<file path="src/rtl/riscv_pkg.sv">
// Shared RV32 load/store constants, LSU state encoding and access-formatting helpers.
package riscv_pkg;

   localparam int XLEN = 32;

   localparam logic [2:0] F3_LB  = 3'b000;
   localparam logic [2:0] F3_LH  = 3'b001;
   localparam logic [2:0] F3_LW  = 3'b010;
   localparam logic [2:0] F3_LBU = 3'b100;
   localparam logic [2:0] F3_LHU = 3'b101;
   localparam logic [2:0] F3_SB  = 3'b000;
   localparam logic [2:0] F3_SH  = 3'b001;
   localparam logic [2:0] F3_SW  = 3'b010;

   typedef enum logic [1:0] {
      LSU_IDLE   = 2'd0,
      LSU_REQ    = 2'd1,
      LSU_WAIT_R = 2'd2
   } lsu_state_t;

   // Stores only have the three signed-size encodings; the unsigned ones are load-only.
   function automatic logic access_legal(input logic is_store, input logic [2:0] f3,
                                         input logic [1:0] off);
      logic ok;
      case (f3)
         F3_LB:   ok = 1'b1;
         F3_LH:   ok = ~off[0];
         F3_LW:   ok = (off == 2'b00);
         F3_LBU:  ok = ~is_store;
         F3_LHU:  ok = ~is_store & ~off[0];
         default: ok = 1'b0;
      endcase
      return ok;
   endfunction

   function automatic logic [3:0] size_be(input logic [2:0] f3, input logic [1:0] off);
      logic [3:0] be;
      case (f3[1:0])
         2'b00:   be = 4'b0001 << off;
         2'b01:   be = 4'b0011 << off;
         2'b10:   be = 4'b1111;
         default: be = 4'b0000;
      endcase
      return be;
   endfunction

   function automatic logic [XLEN-1:0] store_lanes(input logic [2:0] f3,
                                                   input logic [XLEN-1:0] data);
      logic [XLEN-1:0] w;
      case (f3[1:0])
         2'b00:   w = {4{data[7:0]}};
         2'b01:   w = {2{data[15:0]}};
         default: w = data;
      endcase
      return w;
   endfunction

endpackage

</file>
<file path="src/rtl/load_align.sv">
// Extracts the addressed byte/half/word from a read word and sign- or zero-extends it.
module load_align
   import riscv_pkg::*;
(
   input  logic [2:0]      funct3,
   input  logic [1:0]      offset,
   input  logic [XLEN-1:0] rdata,
   output logic [XLEN-1:0] data
);

   logic [7:0]  byte_sel;
   logic [15:0] half_sel;

   always_comb begin
      byte_sel = rdata[8*offset +: 8];
      half_sel = offset[1] ? rdata[31:16] : rdata[15:0];
      data     = '0;
      case (funct3)
         F3_LB:   data = {{24{byte_sel[7]}}, byte_sel};
         F3_LBU:  data = {24'd0, byte_sel};
         F3_LH:   data = {{16{half_sel[15]}}, half_sel};
         F3_LHU:  data = {16'd0, half_sel};
         F3_LW:   data = rdata;
         default: data = '0;
      endcase
   end

endmodule

</file>
<file path="src/rtl/load_store_unit.sv">
// MEM-stage load/store unit: formats accesses for a req/gnt/rvalid data port,
// stalls the pipeline until completion and aborts accesses that wait too long.
module load_store_unit
   import riscv_pkg::*;
#(
   parameter int MAX_WAIT = 255
)
(
   input  logic            clk,
   input  logic            rst_n,
   input  logic            mem_read,
   input  logic            mem_write,
   input  logic [2:0]      funct3,
   input  logic [XLEN-1:0] addr,
   input  logic [XLEN-1:0] store_data,
   output logic            stall,
   output logic [XLEN-1:0] load_data,
   output logic            load_valid,
   output logic            access_err,
   output logic            dmem_req,
   output logic            dmem_we,
   output logic [XLEN-1:0] dmem_addr,
   output logic [3:0]      dmem_be,
   output logic [XLEN-1:0] dmem_wdata,
   input  logic            dmem_gnt,
   input  logic            dmem_rvalid,
   input  logic [XLEN-1:0] dmem_rdata
);

   localparam int WCW = (MAX_WAIT < 2) ? 1 : $clog2(MAX_WAIT + 1);

   lsu_state_t      state, state_next;
   logic [WCW-1:0]  wait_cnt;
   logic [XLEN-1:0] lat_addr;
   logic [XLEN-1:0] lat_wdata;
   logic [3:0]      lat_be;
   logic            lat_we;
   logic [2:0]      lat_funct3;
   logic [1:0]      lat_off;
   logic            latch_en;

   logic            access;
   logic            is_store;
   logic            legal;
   logic            timeout;
   logic [XLEN-1:0] word_addr;
   logic [3:0]      new_be;
   logic [XLEN-1:0] new_wdata;
   logic [XLEN-1:0] aligned_data;

   // Gating with rst_n keeps a held request from reaching the port while reset is low.
   assign access    = rst_n & (mem_read | mem_write);
   assign is_store  = mem_write;
   assign legal     = access_legal(is_store, funct3, addr[1:0]);
   assign word_addr = {addr[XLEN-1:2], 2'b00};
   assign new_be    = size_be(funct3, addr[1:0]);
   assign new_wdata = is_store ? store_lanes(funct3, store_data) : '0;
   assign timeout   = (MAX_WAIT != 0) && (wait_cnt == WCW'(MAX_WAIT - 1));

   load_align u_load_align (
      .funct3 (lat_funct3),
      .offset (lat_off),
      .rdata  (dmem_rdata),
      .data   (aligned_data)
   );

   always_comb begin
      state_next = state;
      latch_en   = 1'b0;
      stall      = 1'b0;
      load_data  = '0;
      load_valid = 1'b0;
      access_err = 1'b0;
      dmem_req   = 1'b0;
      dmem_we    = 1'b0;
      dmem_addr  = '0;
      dmem_be    = 4'b0000;
      dmem_wdata = '0;
      case (state)
         LSU_IDLE: begin
            if (access && !legal) begin
               access_err = 1'b1;
            end else if (access) begin
               dmem_req   = 1'b1;
               dmem_we    = is_store;
               dmem_addr  = word_addr;
               dmem_be    = new_be;
               dmem_wdata = new_wdata;
               latch_en   = 1'b1;
               if (!dmem_gnt) begin
                  stall      = 1'b1;
                  state_next = LSU_REQ;
               end else if (!is_store) begin
                  stall      = 1'b1;
                  state_next = LSU_WAIT_R;
               end
            end
         end
         LSU_REQ: begin
            // The abort cycle drops the request, so a grant arriving then is ignored.
            if (timeout) begin
               access_err = 1'b1;
               state_next = LSU_IDLE;
            end else begin
               dmem_req   = 1'b1;
               dmem_we    = lat_we;
               dmem_addr  = lat_addr;
               dmem_be    = lat_be;
               dmem_wdata = lat_wdata;
               if (!dmem_gnt) begin
                  stall = 1'b1;
               end else if (lat_we) begin
                  state_next = LSU_IDLE;
               end else begin
                  stall      = 1'b1;
                  state_next = LSU_WAIT_R;
               end
            end
         end
         LSU_WAIT_R: begin
            if (timeout) begin
               access_err = 1'b1;
               state_next = LSU_IDLE;
            end else if (dmem_rvalid) begin
               load_valid = 1'b1;
               load_data  = aligned_data;
               state_next = LSU_IDLE;
            end else begin
               stall = 1'b1;
            end
         end
         default: state_next = LSU_IDLE;
      endcase
   end

   // The wait counter only runs while an access is outstanding past its first cycle.
   always_ff @(posedge clk or negedge rst_n) begin
      if (!rst_n) begin
         state    <= LSU_IDLE;
         wait_cnt <= '0;
      end else begin
         state <= state_next;
         if (state_next == LSU_IDLE) begin
            wait_cnt <= '0;
         end else if (state != LSU_IDLE) begin
            wait_cnt <= wait_cnt + 1'b1;
         end
      end
   end

   always_ff @(posedge clk or negedge rst_n) begin
      if (!rst_n) begin
         lat_addr   <= '0;
         lat_wdata  <= '0;
         lat_be     <= 4'b0000;
         lat_we     <= 1'b0;
         lat_funct3 <= 3'b000;
         lat_off    <= 2'b00;
      end else if (latch_en) begin
         lat_addr   <= word_addr;
         lat_wdata  <= new_wdata;
         lat_be     <= new_be;
         lat_we     <= is_store;
         lat_funct3 <= funct3;
         lat_off    <= addr[1:0];
      end
   end

endmodule

</file>
<file path="config.mk">
export PLATFORM = ihp-sg13g2
export DESIGN_NAME = load_store_unit
export DESIGN_NICKNAME = d
export VERILOG_FILES = /design/src/rtl/riscv_pkg.sv /design/src/rtl/load_align.sv /design/src/rtl/load_store_unit.sv
export SDC_FILE = /design/constraint.sdc
export NUM_CORES = 1
export LEC_CHECK = 0
export BUFFER_PORTS_ARGS = -buffer_cell sg13g2_buf_2
export CAP_MARGIN = 20
export CORE_ASPECT_RATIO = 1.4
export CORE_MARGIN = 22
export CORE_UTILIZATION = 55
export DETAILED_ROUTE_END_ITERATION = 8
export GPL_ROUTABILITY_DRIVEN = 0
export HOLD_SLACK_MARGIN = 0.08
export PLACE_DENSITY_LB_ADDON = 0.3
export SYNTH_ARGS = -nofsm -noshare
export SYNTH_HDL_FRONTEND = slang
export SYNTH_SLANG_ARGS = --single-unit
</file>
<file path="constraint.sdc">
create_clock -name clk -period 3.11 [get_ports clk]
set_clock_uncertainty 0.1 [all_clocks]
set_input_delay 0 -clock clk [delete_from_list [all_inputs] [get_ports clk]]
set_output_delay 0 -clock clk [all_outputs]
set_load 0.005 [all_outputs]
</file>
<file path="ihp-sg13g2_excerpts/config.mk">
# Excerpt of ihp-sg13g2/config.mk
# A value set with ?= is a default, which the design's own settings replace.
export DONT_USE_CELLS += \
sg13g2_lgcp_1 \
sg13g2_sighold \
sg13g2_slgcp_1 \
sg13g2_dfrbp_2
export IO_PLACER_V ?= Metal2
export IO_PLACER_H ?= Metal3
export CORE_MARGIN ?= 17.5
export PLACE_DENSITY ?= 0.65
export MIN_ROUTING_LAYER    ?= Metal2
export MAX_ROUTING_LAYER    ?= Metal5
</file>
<file path="ihp-sg13g2_excerpts/tech.lef">
# Excerpt of ihp-sg13g2/lef/sg13g2_tech.lef
LAYER Metal1
  TYPE ROUTING ;
  DIRECTION HORIZONTAL ;
  PITCH 0.42 ;
  WIDTH 0.16 ;
END Metal1
LAYER Metal2
  TYPE ROUTING ;
  DIRECTION VERTICAL ;
  PITCH 0.48 ;
  WIDTH 0.20 ;
END Metal2
LAYER Metal3
  TYPE ROUTING ;
  DIRECTION HORIZONTAL ;
  PITCH 0.42 ;
  WIDTH 0.20 ;
END Metal3
LAYER Metal4
  TYPE ROUTING ;
  DIRECTION VERTICAL ;
  PITCH 0.48 ;
  WIDTH 0.20 ;
END Metal4
LAYER Metal5
  TYPE ROUTING ;
  DIRECTION HORIZONTAL ;
  PITCH 0.42 ;
  WIDTH 0.20 ;
END Metal5
# Excerpt of ihp-sg13g2/lef/sg13g2_stdcell.lef
SITE CoreSite
  CLASS CORE ;
  SIZE 0.48 BY 3.78 ;
END CoreSite
</file>
<file path="ihp-sg13g2_excerpts/setRC.tcl">
# Excerpt of ihp-sg13g2/setRC.tcl
# Resistance in kohm and capacitance in pF, per um of wire. Final timing uses extracted values instead.
set_layer_rc -layer Metal2 -resistance 2.53519E-03 -capacitance 1.69121E-04
set_layer_rc -layer Metal3 -resistance 1.54329E-03 -capacitance 1.82832E-04
set_layer_rc -layer Metal4 -resistance 6.31424E-04 -capacitance 1.66454E-04
set_layer_rc -layer Metal5 -resistance 6.84051E-04 -capacitance 8.57431E-05
set_wire_rc -signal -resistance 2.07259E-03 -capacitance 1.73072E-04
set_wire_rc -clock -resistance 2.48603E-03 -capacitance 1.44812E-04
</file>
<file path="ihp-sg13g2_excerpts/cells.lib">
/* Parts of the Liberty data used for synthesis and timing (excerpt, values as in the source). It
   holds, for a selection of cell families, the type with the most instances after synthesis. Some
   cells of the worst setup path after synthesis are included. Some of that path's arcs have their
   delay table, with only the index points near the path's slews and loads. Other cells, attributes
   and tables are omitted. */
/* ihp-sg13g2/lib/sg13g2_stdcell_typ_1p20V_25C.lib */
library (sg13g2_stdcell_typ_1p20V_25C) {
  delay_model : table_lookup;
  capacitive_load_unit (1,pf);
  leakage_power_unit : "1pW";
  time_unit : "1ns";
  voltage_unit : "1V";
  nom_temperature : 25;
  nom_voltage : 1.2;
  operating_conditions (sg13g2_stdcell_typ_1p20V_25C) {
    process : 1;
    temperature : 25;
    voltage : 1.2;
  }
  lu_table_template (TIMING_DELAY_7x7ds1) {
    variable_1 : input_net_transition;
    variable_2 : total_output_net_capacitance;
  }
  cell (sg13g2_a21o_1) {
    area : 12.7008;
    cell_leakage_power : 158.296;
    pin (X) {
      direction : "output";
      function : "((A1*A2)+B1)";
    }
    pin (A1) {
      direction : "input";
      capacitance : 0.00271758;
    }
    pin (A2) {
      direction : "input";
      capacitance : 0.00280734;
    }
    pin (B1) {
      direction : "input";
      capacitance : 0.00263163;
    }
  }
  cell (sg13g2_buf_4) {
    area : 14.5152;
    pin (X) {
      direction : "output";
      function : "A";
      timing () {
        related_pin : "A";
        timing_sense : positive_unate;
        timing_type : combinational;
        cell_fall (TIMING_DELAY_7x7ds1) {
          index_1 ("0.0186, 0.0966");
          index_2 ("0.001, 0.0936");
          values ( \
            "0.0624446, 0.126646", \
            "0.0998451, 0.165055" \
          );
        }
      }
    }
    pin (A) {
      direction : "input";
      capacitance : 0.00370215;
    }
  }
  cell (sg13g2_dfrbpq_1) {
    area : 48.9888;
    cell_leakage_power : 510.516;
    pin (Q) {
      direction : "output";
      function : "IQ";
      timing () {
        related_pin : "CLK";
        timing_sense : non_unate;
        timing_type : rising_edge;
        cell_rise (TIMING_DELAY_7x7ds1) {
          index_1 ("0.0186, 0.0966");
          index_2 ("0.001, 0.0234, 0.039");
          values ( \
            "0.156312, 0.221556, 0.264872", \
            "0.193883, 0.259702, 0.303134" \
          );
        }
      }
    }
    pin (CLK) {
      direction : "input";
      capacitance : 0.00276968;
    }
    pin (D) {
      direction : "input";
      capacitance : 0.00141962;
    }
    pin (RESET_B) {
      direction : "input";
      capacitance : 0.00508666;
    }
    ff (IQ,IQN) {
      clear : "RESET_B'";
      clocked_on : "CLK";
      next_state : "D";
    }
  }
  cell (sg13g2_mux2_1) {
    area : 18.144;
    cell_leakage_power : 246.339;
    pin (X) {
      direction : "output";
      function : "(!S*A0)+(S*A1)";
    }
    pin (A0) {
      direction : "input";
      capacitance : 0.00278055;
    }
    pin (A1) {
      direction : "input";
      capacitance : 0.00288461;
    }
    pin (S) {
      direction : "input";
      capacitance : 0.00505031;
    }
  }
  cell (sg13g2_nand3_1) {
    area : 9.072;
    pin (Y) {
      direction : "output";
      function : "!(A*B*C)";
      timing () {
        related_pin : "A";
        timing_sense : negative_unate;
        timing_type : combinational;
        cell_fall (TIMING_DELAY_7x7ds1) {
          index_1 ("0.0186, 0.0966");
          index_2 ("0.001, 0.0234");
          values ( \
            "0.0439296, 0.180243", \
            "0.0694206, 0.217081" \
          );
        }
      }
    }
    pin (A) {
      direction : "input";
      capacitance : 0.00287977;
    }
    pin (B) {
      direction : "input";
      capacitance : 0.00300949;
    }
    pin (C) {
      direction : "input";
      capacitance : 0.00297917;
    }
  }
  cell (sg13g2_nor2_2) {
    area : 10.8864;
    pin (Y) {
      direction : "output";
      function : "!(A+B)";
      timing () {
        related_pin : "A";
        timing_sense : negative_unate;
        timing_type : combinational;
        cell_fall (TIMING_DELAY_7x7ds1) {
          index_1 ("0.0966, 0.174, 0.3294, 0.6408");
          index_2 ("0.001, 0.0234, 0.039");
          values ( \
            "0.0488899, 0.091966, 0.11369", \
            "0.0630889, 0.119788, 0.147083", \
            "0.0821447, 0.160538, 0.196736", \
            "0.107761, 0.21851, 0.269656" \
          );
        }
      }
    }
    pin (A) {
      direction : "input";
      capacitance : 0.00580332;
    }
    pin (B) {
      direction : "input";
      capacitance : 0.00560432;
    }
  }
  cell (sg13g2_nor2b_1) {
    area : 9.072;
    pin (Y) {
      direction : "output";
      function : "!(A+!B_N)";
      timing () {
        related_pin : "B_N";
        timing_sense : positive_unate;
        timing_type : combinational;
        cell_fall (TIMING_DELAY_7x7ds1) {
          index_1 ("0.0186, 0.0966");
          index_2 ("0.001, 0.0234");
          values ( \
            "0.0589287, 0.112919", \
            "0.0923238, 0.147495" \
          );
        }
      }
    }
    pin (A) {
      direction : "input";
      capacitance : 0.00292348;
    }
    pin (B_N) {
      direction : "input";
      capacitance : 0.00226593;
    }
  }
  cell (sg13g2_nor4_2) {
    area : 21.7728;
    pin (Y) {
      direction : "output";
      function : "!(A+B+C+D)";
      timing () {
        related_pin : "C";
        timing_sense : negative_unate;
        timing_type : combinational;
        cell_rise (TIMING_DELAY_7x7ds1) {
          index_1 ("0.0966, 0.174, 0.3294");
          index_2 ("0.001, 0.0468");
          values ( \
            "0.115165, 0.392629", \
            "0.13108, 0.416917", \
            "0.153907, 0.466131" \
          );
        }
      }
    }
    pin (A) {
      direction : "input";
      capacitance : 0.00575888;
    }
    pin (B) {
      direction : "input";
      capacitance : 0.00571716;
    }
    pin (C) {
      direction : "input";
      capacitance : 0.00567206;
    }
    pin (D) {
      direction : "input";
      capacitance : 0.00553397;
    }
  }
  cell (sg13g2_or2_1) {
    area : 9.072;
    pin (X) {
      direction : "output";
      function : "(A+B)";
      timing () {
        related_pin : "B";
        timing_sense : positive_unate;
        timing_type : combinational;
        cell_fall (TIMING_DELAY_7x7ds1) {
          index_1 ("0.0186, 0.0966");
          index_2 ("0.001, 0.0234, 0.039");
          values ( \
            "0.0860163, 0.150795, 0.186651", \
            "0.117977, 0.183621, 0.219802" \
          );
        }
      }
    }
    pin (A) {
      direction : "input";
      capacitance : 0.00246875;
    }
    pin (B) {
      direction : "input";
      capacitance : 0.00229712;
    }
  }
}
</file>
== Cells and area after synthesis, for the excerpt's cell types ==
{| class="wikitable"
|+ Instances and area
! library cell !! count !! area of all instances (µm²)
|-
| dfrbpq_1 || 82 || 4,017.1
|-
| a21o_1 || 66 || 838.3
|-
| mux2_1 || 49 || 889.1
|-
| nor2b_1 || 21 || 190.5
|-
| buf_4 || 10 || 145.2
|-
| nand3_1 || 6 || 54.4
|-
| or2_1 || 4 || 36.3
|-
| nor4_2 || 2 || 43.5
|-
| nor2_2 || 2 || 21.8
|-
| other types (19) || 345 || 3,002.9
|-
| total || 587 || 9,239.0
|}

== Cell delays on the worst setup path before layout ==
Ideal clock, no wire load.

* Kind: reg2reg
* Launch clock arrival: 0.0000 ns

{| class="wikitable"
|+ Arc by arc
! library cell !! pins !! transitions !! slew at the input (ns) !! load (pF) !! cell delay (ns) !! output arrival (ns)
|-
| dfrbpq_1 || CLK -> Q || rise -> rise || 0.0000 || 0.0146 || 0.1868 || 0.1868
|-
| nand3_1 || A -> Y || rise -> fall || 0.0692 || 0.0142 || 0.1449 || 0.3317
|-
| nor4_2 || C -> Y || fall -> rise || 0.1428 || 0.0210 || 0.2481 || 0.5798
|-
| nor2_2 || A -> Y || rise -> fall || 0.2418 || 0.0113 || 0.1018 || 0.6816
|-
| buf_4 || A -> X || fall -> fall || 0.0691 || 0.0304 || 0.1073 || 0.7888
|-
| or2_1 || B -> X || fall -> fall || 0.0392 || 0.0072 || 0.1126 || 0.9014
|-
| nor2b_1 || B_N -> Y || fall -> fall || 0.0405 || 0.0014 || 0.0693 || 0.9707
|}

* Data arrival time: 0.9707 ns
* Required time: 2.8924 ns
* Slack: 1.9216 ns

==> out/metrics.cfg <==
[outcome]
status=finished, violations left
violations=fanout limit

[setup_path]
worst_setup_path_start_kind=input port
crit_start=funct3[0]
cp-end-kind=output pin
r2r_setup_slack_ps=1250
critPathMaxFanout=8
cp.required_ps=3010
crit-reg2reg-launch=state[0]$_DFF_PN0_
cp.arrival_ps=2440
worstSetupPathType=in -> out

[sta]
fin_setup_tns_ps=0
holdWs_ps=132
final.period_utilization_pct=81.6
setup_viol=0
tightest_slew_ps=475
post-route-min-period_ps=2540
drv_fanout=1
slew_headroom_pct=81.1
rsz0062_at_grt=no
slew_violations=0
hold_violations=0
setup_slack_ps=572
clock.fmax_mhz=394

[final_layout]
regArea_sq_um=4020
multi_input_area_sq_um=4470
fill_cells=623
syn2layout_area_growth_pct=43.6
design_area_sq_um=13300
antenna_cells=0
drive_above_1_share_pct=24.8
nets=1013
post-route-util_pct=80.2

[floorplan]
boundaryPins=210
die-area_sq_um=30300
die_width_um=154
die_y_um=197
tap_cells=0
initial_core_util_pct=55.8
rows=40
core_area_sq_um=16500

[clock_tree]
cts_tree=built
cts.root.buffer_cell=buf_8
cts_htree_levels=4
cts.path.max_buffers=2
cts_resized=0
clock_latency_ps=290
cts.reportedPaths.clkPinSlew_ps=30
clock-sinks=82
cts_buffers=17

[drt]
wl_per_cell_um=30.5
ant_nets=0
drcViolationCount=0
dr.pass1.iters=4
drt_iter0_drc=398
drt-total-wl_um=28100
vias=5791
vias_per_cell=6.29

[logic_synthesis]
syn_area_sq_um=9240
synthSimpleGateAreaFrac_pct=14.5
yosysSeqAreaShare_pct=43.5
netlist_instances=587
synth_cell_types=28
synth_xor_area_share_pct=1.10
synth_compound_area_share_pct=22.7
ys_ff_latch=82
synth_comb_area_leader=compound AO/OA/AOI/OAI gates
ys_warn_count=1
post_synth.cell_area_avg_sq_um=15.7
synth.area.mux_share_pct=10.0

[power_and_ir_drop]
p_int_mw=2.92
power.density_nw_per_um2=279
power_frac_seq_pct=50.7
pwr-share-clk_pct=30.5
leakage_nw=333
peakVddDrop_uv=3650
combPwrFrac_pct=18.9
p_sw_share_pct=21.0
p_sw_mw=0.778

[grt]
grt_pass1_wl_um=41900
grt_max_degree=17
grt_remaining_overflow=0
grt_pass1_vias=5698
antenna_found_initial=0
grt_usage_pct=12.4

[placed_design]
portBuffers=207
place_ws_ps=1110
dpl.hpwl_um=20200
placedInstanceArea_sq_um=11100

[hold_path]
hp-start=dmem_gnt
hold_path.class=in -> reg

[run]
max_cap_viol_count=0

-- critical path: stages --
cell and delay, ps:
dlygate4sd3_1 390, buf_2 120, buf_1 140, nor4_1 180, a21oi_1 120, nor4_2 300
buf_1 230, buf_1 190, buf_1 240, buf_1 230, a22oi_1 120, inv_1 70
buf_2 90
-- registers in the layout, indices dropped and copies added (netlist names) --
| signal | count |
|---|---|
| lat_addr | 30 |
| lat_be | 4 |
| lat_funct3 | 3 |
| lat_off | 2 |
| lat_wdata | 32 |
| lat_we | 1 |
| state | 2 |
| wait_cnt | 8 |
-- stage by stage --
step / power, mW / instances
after floorplan: 2.25 / 588
after global placement: 2.44 / 805
after detailed placement: 2.48 / 805
after CTS: 3.69 / 920
after global routing: 3.83 / 920
final: 3.70 / 920
-- cell families after synthesis --
family / count (synthesis)
compound gates: 196
xor+xnor: 7
buf+inv: 95
flops: 82
mux: 50
other cells: 1
simple gates: 156
-- placed cells by master, fill, tap and decap left out --
cell type / n
or4_1: 2
xnor2_1: 2
a21o_1: 66
nand2_1: 49
mux2_1: 49
o21ai_1: 25
nor4_1: 1
buf_2: 207
nor2_2: 2
buf_16: 16
buf_1: 63
a22oi_1: 47
buf_8: 1
mux4_1: 1
nor2b_1: 21
nand3b_1: 4
a21oi_1: 58
dfrbpq_1: 82
nor4_2: 2
xor2_1: 5
nand3_1: 6
dlygate4sd3_1: 84
inv_1: 56
nor3_1: 12
nor2_1: 22
nand2b_1: 6
and2_1: 25
or2_1: 4
tielo: 2
-- area by class of cell --
type,count,area share [%]
clock buffer,17,5.65
multi-input combinational,409,33.7
inverter,42,1.72
timing repair buffer,354,27.9
clock inverter,14,0.574
tie,2,0.109
sequential,82,30.3
-- synthesized netlist by cell type --
cell type,count,area [sq um]
nand3_1,6,54.4
nand2_1,49,356
nor2_2,2,21.8
or2_1,4,36.3
nor4_1,1,10.9
nor2_1,22,160
buf_8,1,23.6
inv_1,42,229
buf_2,22,200
mux2_1,49,889
a21o_1,66,838
o21ai_1,25,227
dfrbpq_1,82,4020
and2_1,25,227
xor2_1,5,72.6
buf_1,20,145
a22oi_1,47,510
nor3_1,12,109
nand2b_1,6,54.4
mux4_1,1,38.1
buf_4,10,145
nor2b_1,21,191
nor4_2,2,43.5
xnor2_1,2,29.0
a21oi_1,58,526
tielo,1,7.26
nand3b_1,4,50.8
or4_1,2,29.0
-- power groups by stage --
stage | Sequential (mW) | Combinational, mW | Clock [mW]
2_1_floorplan | 1.83 | 0.413 | 0
3_3_place_gp | 1.87 | 0.571 | 0
3_5_place_dp | 1.88 | 0.602 | 0
4_1_cts | 1.87 | 0.676 | 1.14
5_1_grt | 1.89 | 0.755 | 1.18
6_report | 1.88 | 0.699 | 1.13
-- what timing repair did --
item                       4_1_cts  5_1_grt
setup endpoints to repair        0        0
setup buffers                    0        0
hold endpoints to repair        81        0
hold buffers                    84        0
-- layer usage --
metal   GRT usage [%]  wire (um)  share of wire [%]  up-vias
Metal2           33.3      14400                 51     2747
Metal3           17.0      11400                 41      301
Metal5              0          0                  0        -
Metal1              -          -                  -     2743
Metal4           1.70       2250                8.0        0
-- worst paths after layout --
path | end | cells after the start
min in group asynchronous | lat_wdata[27]$_DFFE_PN0P_ | 2
max in group asynchronous | lat_addr[27]$_DFFE_PN0P_ | 6
worst min register to register | lat_wdata[5]$_DFFE_PN0P_ | 1
worst max register to register | lat_addr[22]$_DFFE_PN0P_ | 6
worst max-delay path | dmem_addr[22] | 13
worst min-delay path | state[0]$_DFF_PN0_ | 3
Note: power is estimated with default switching activity, not from simulation.
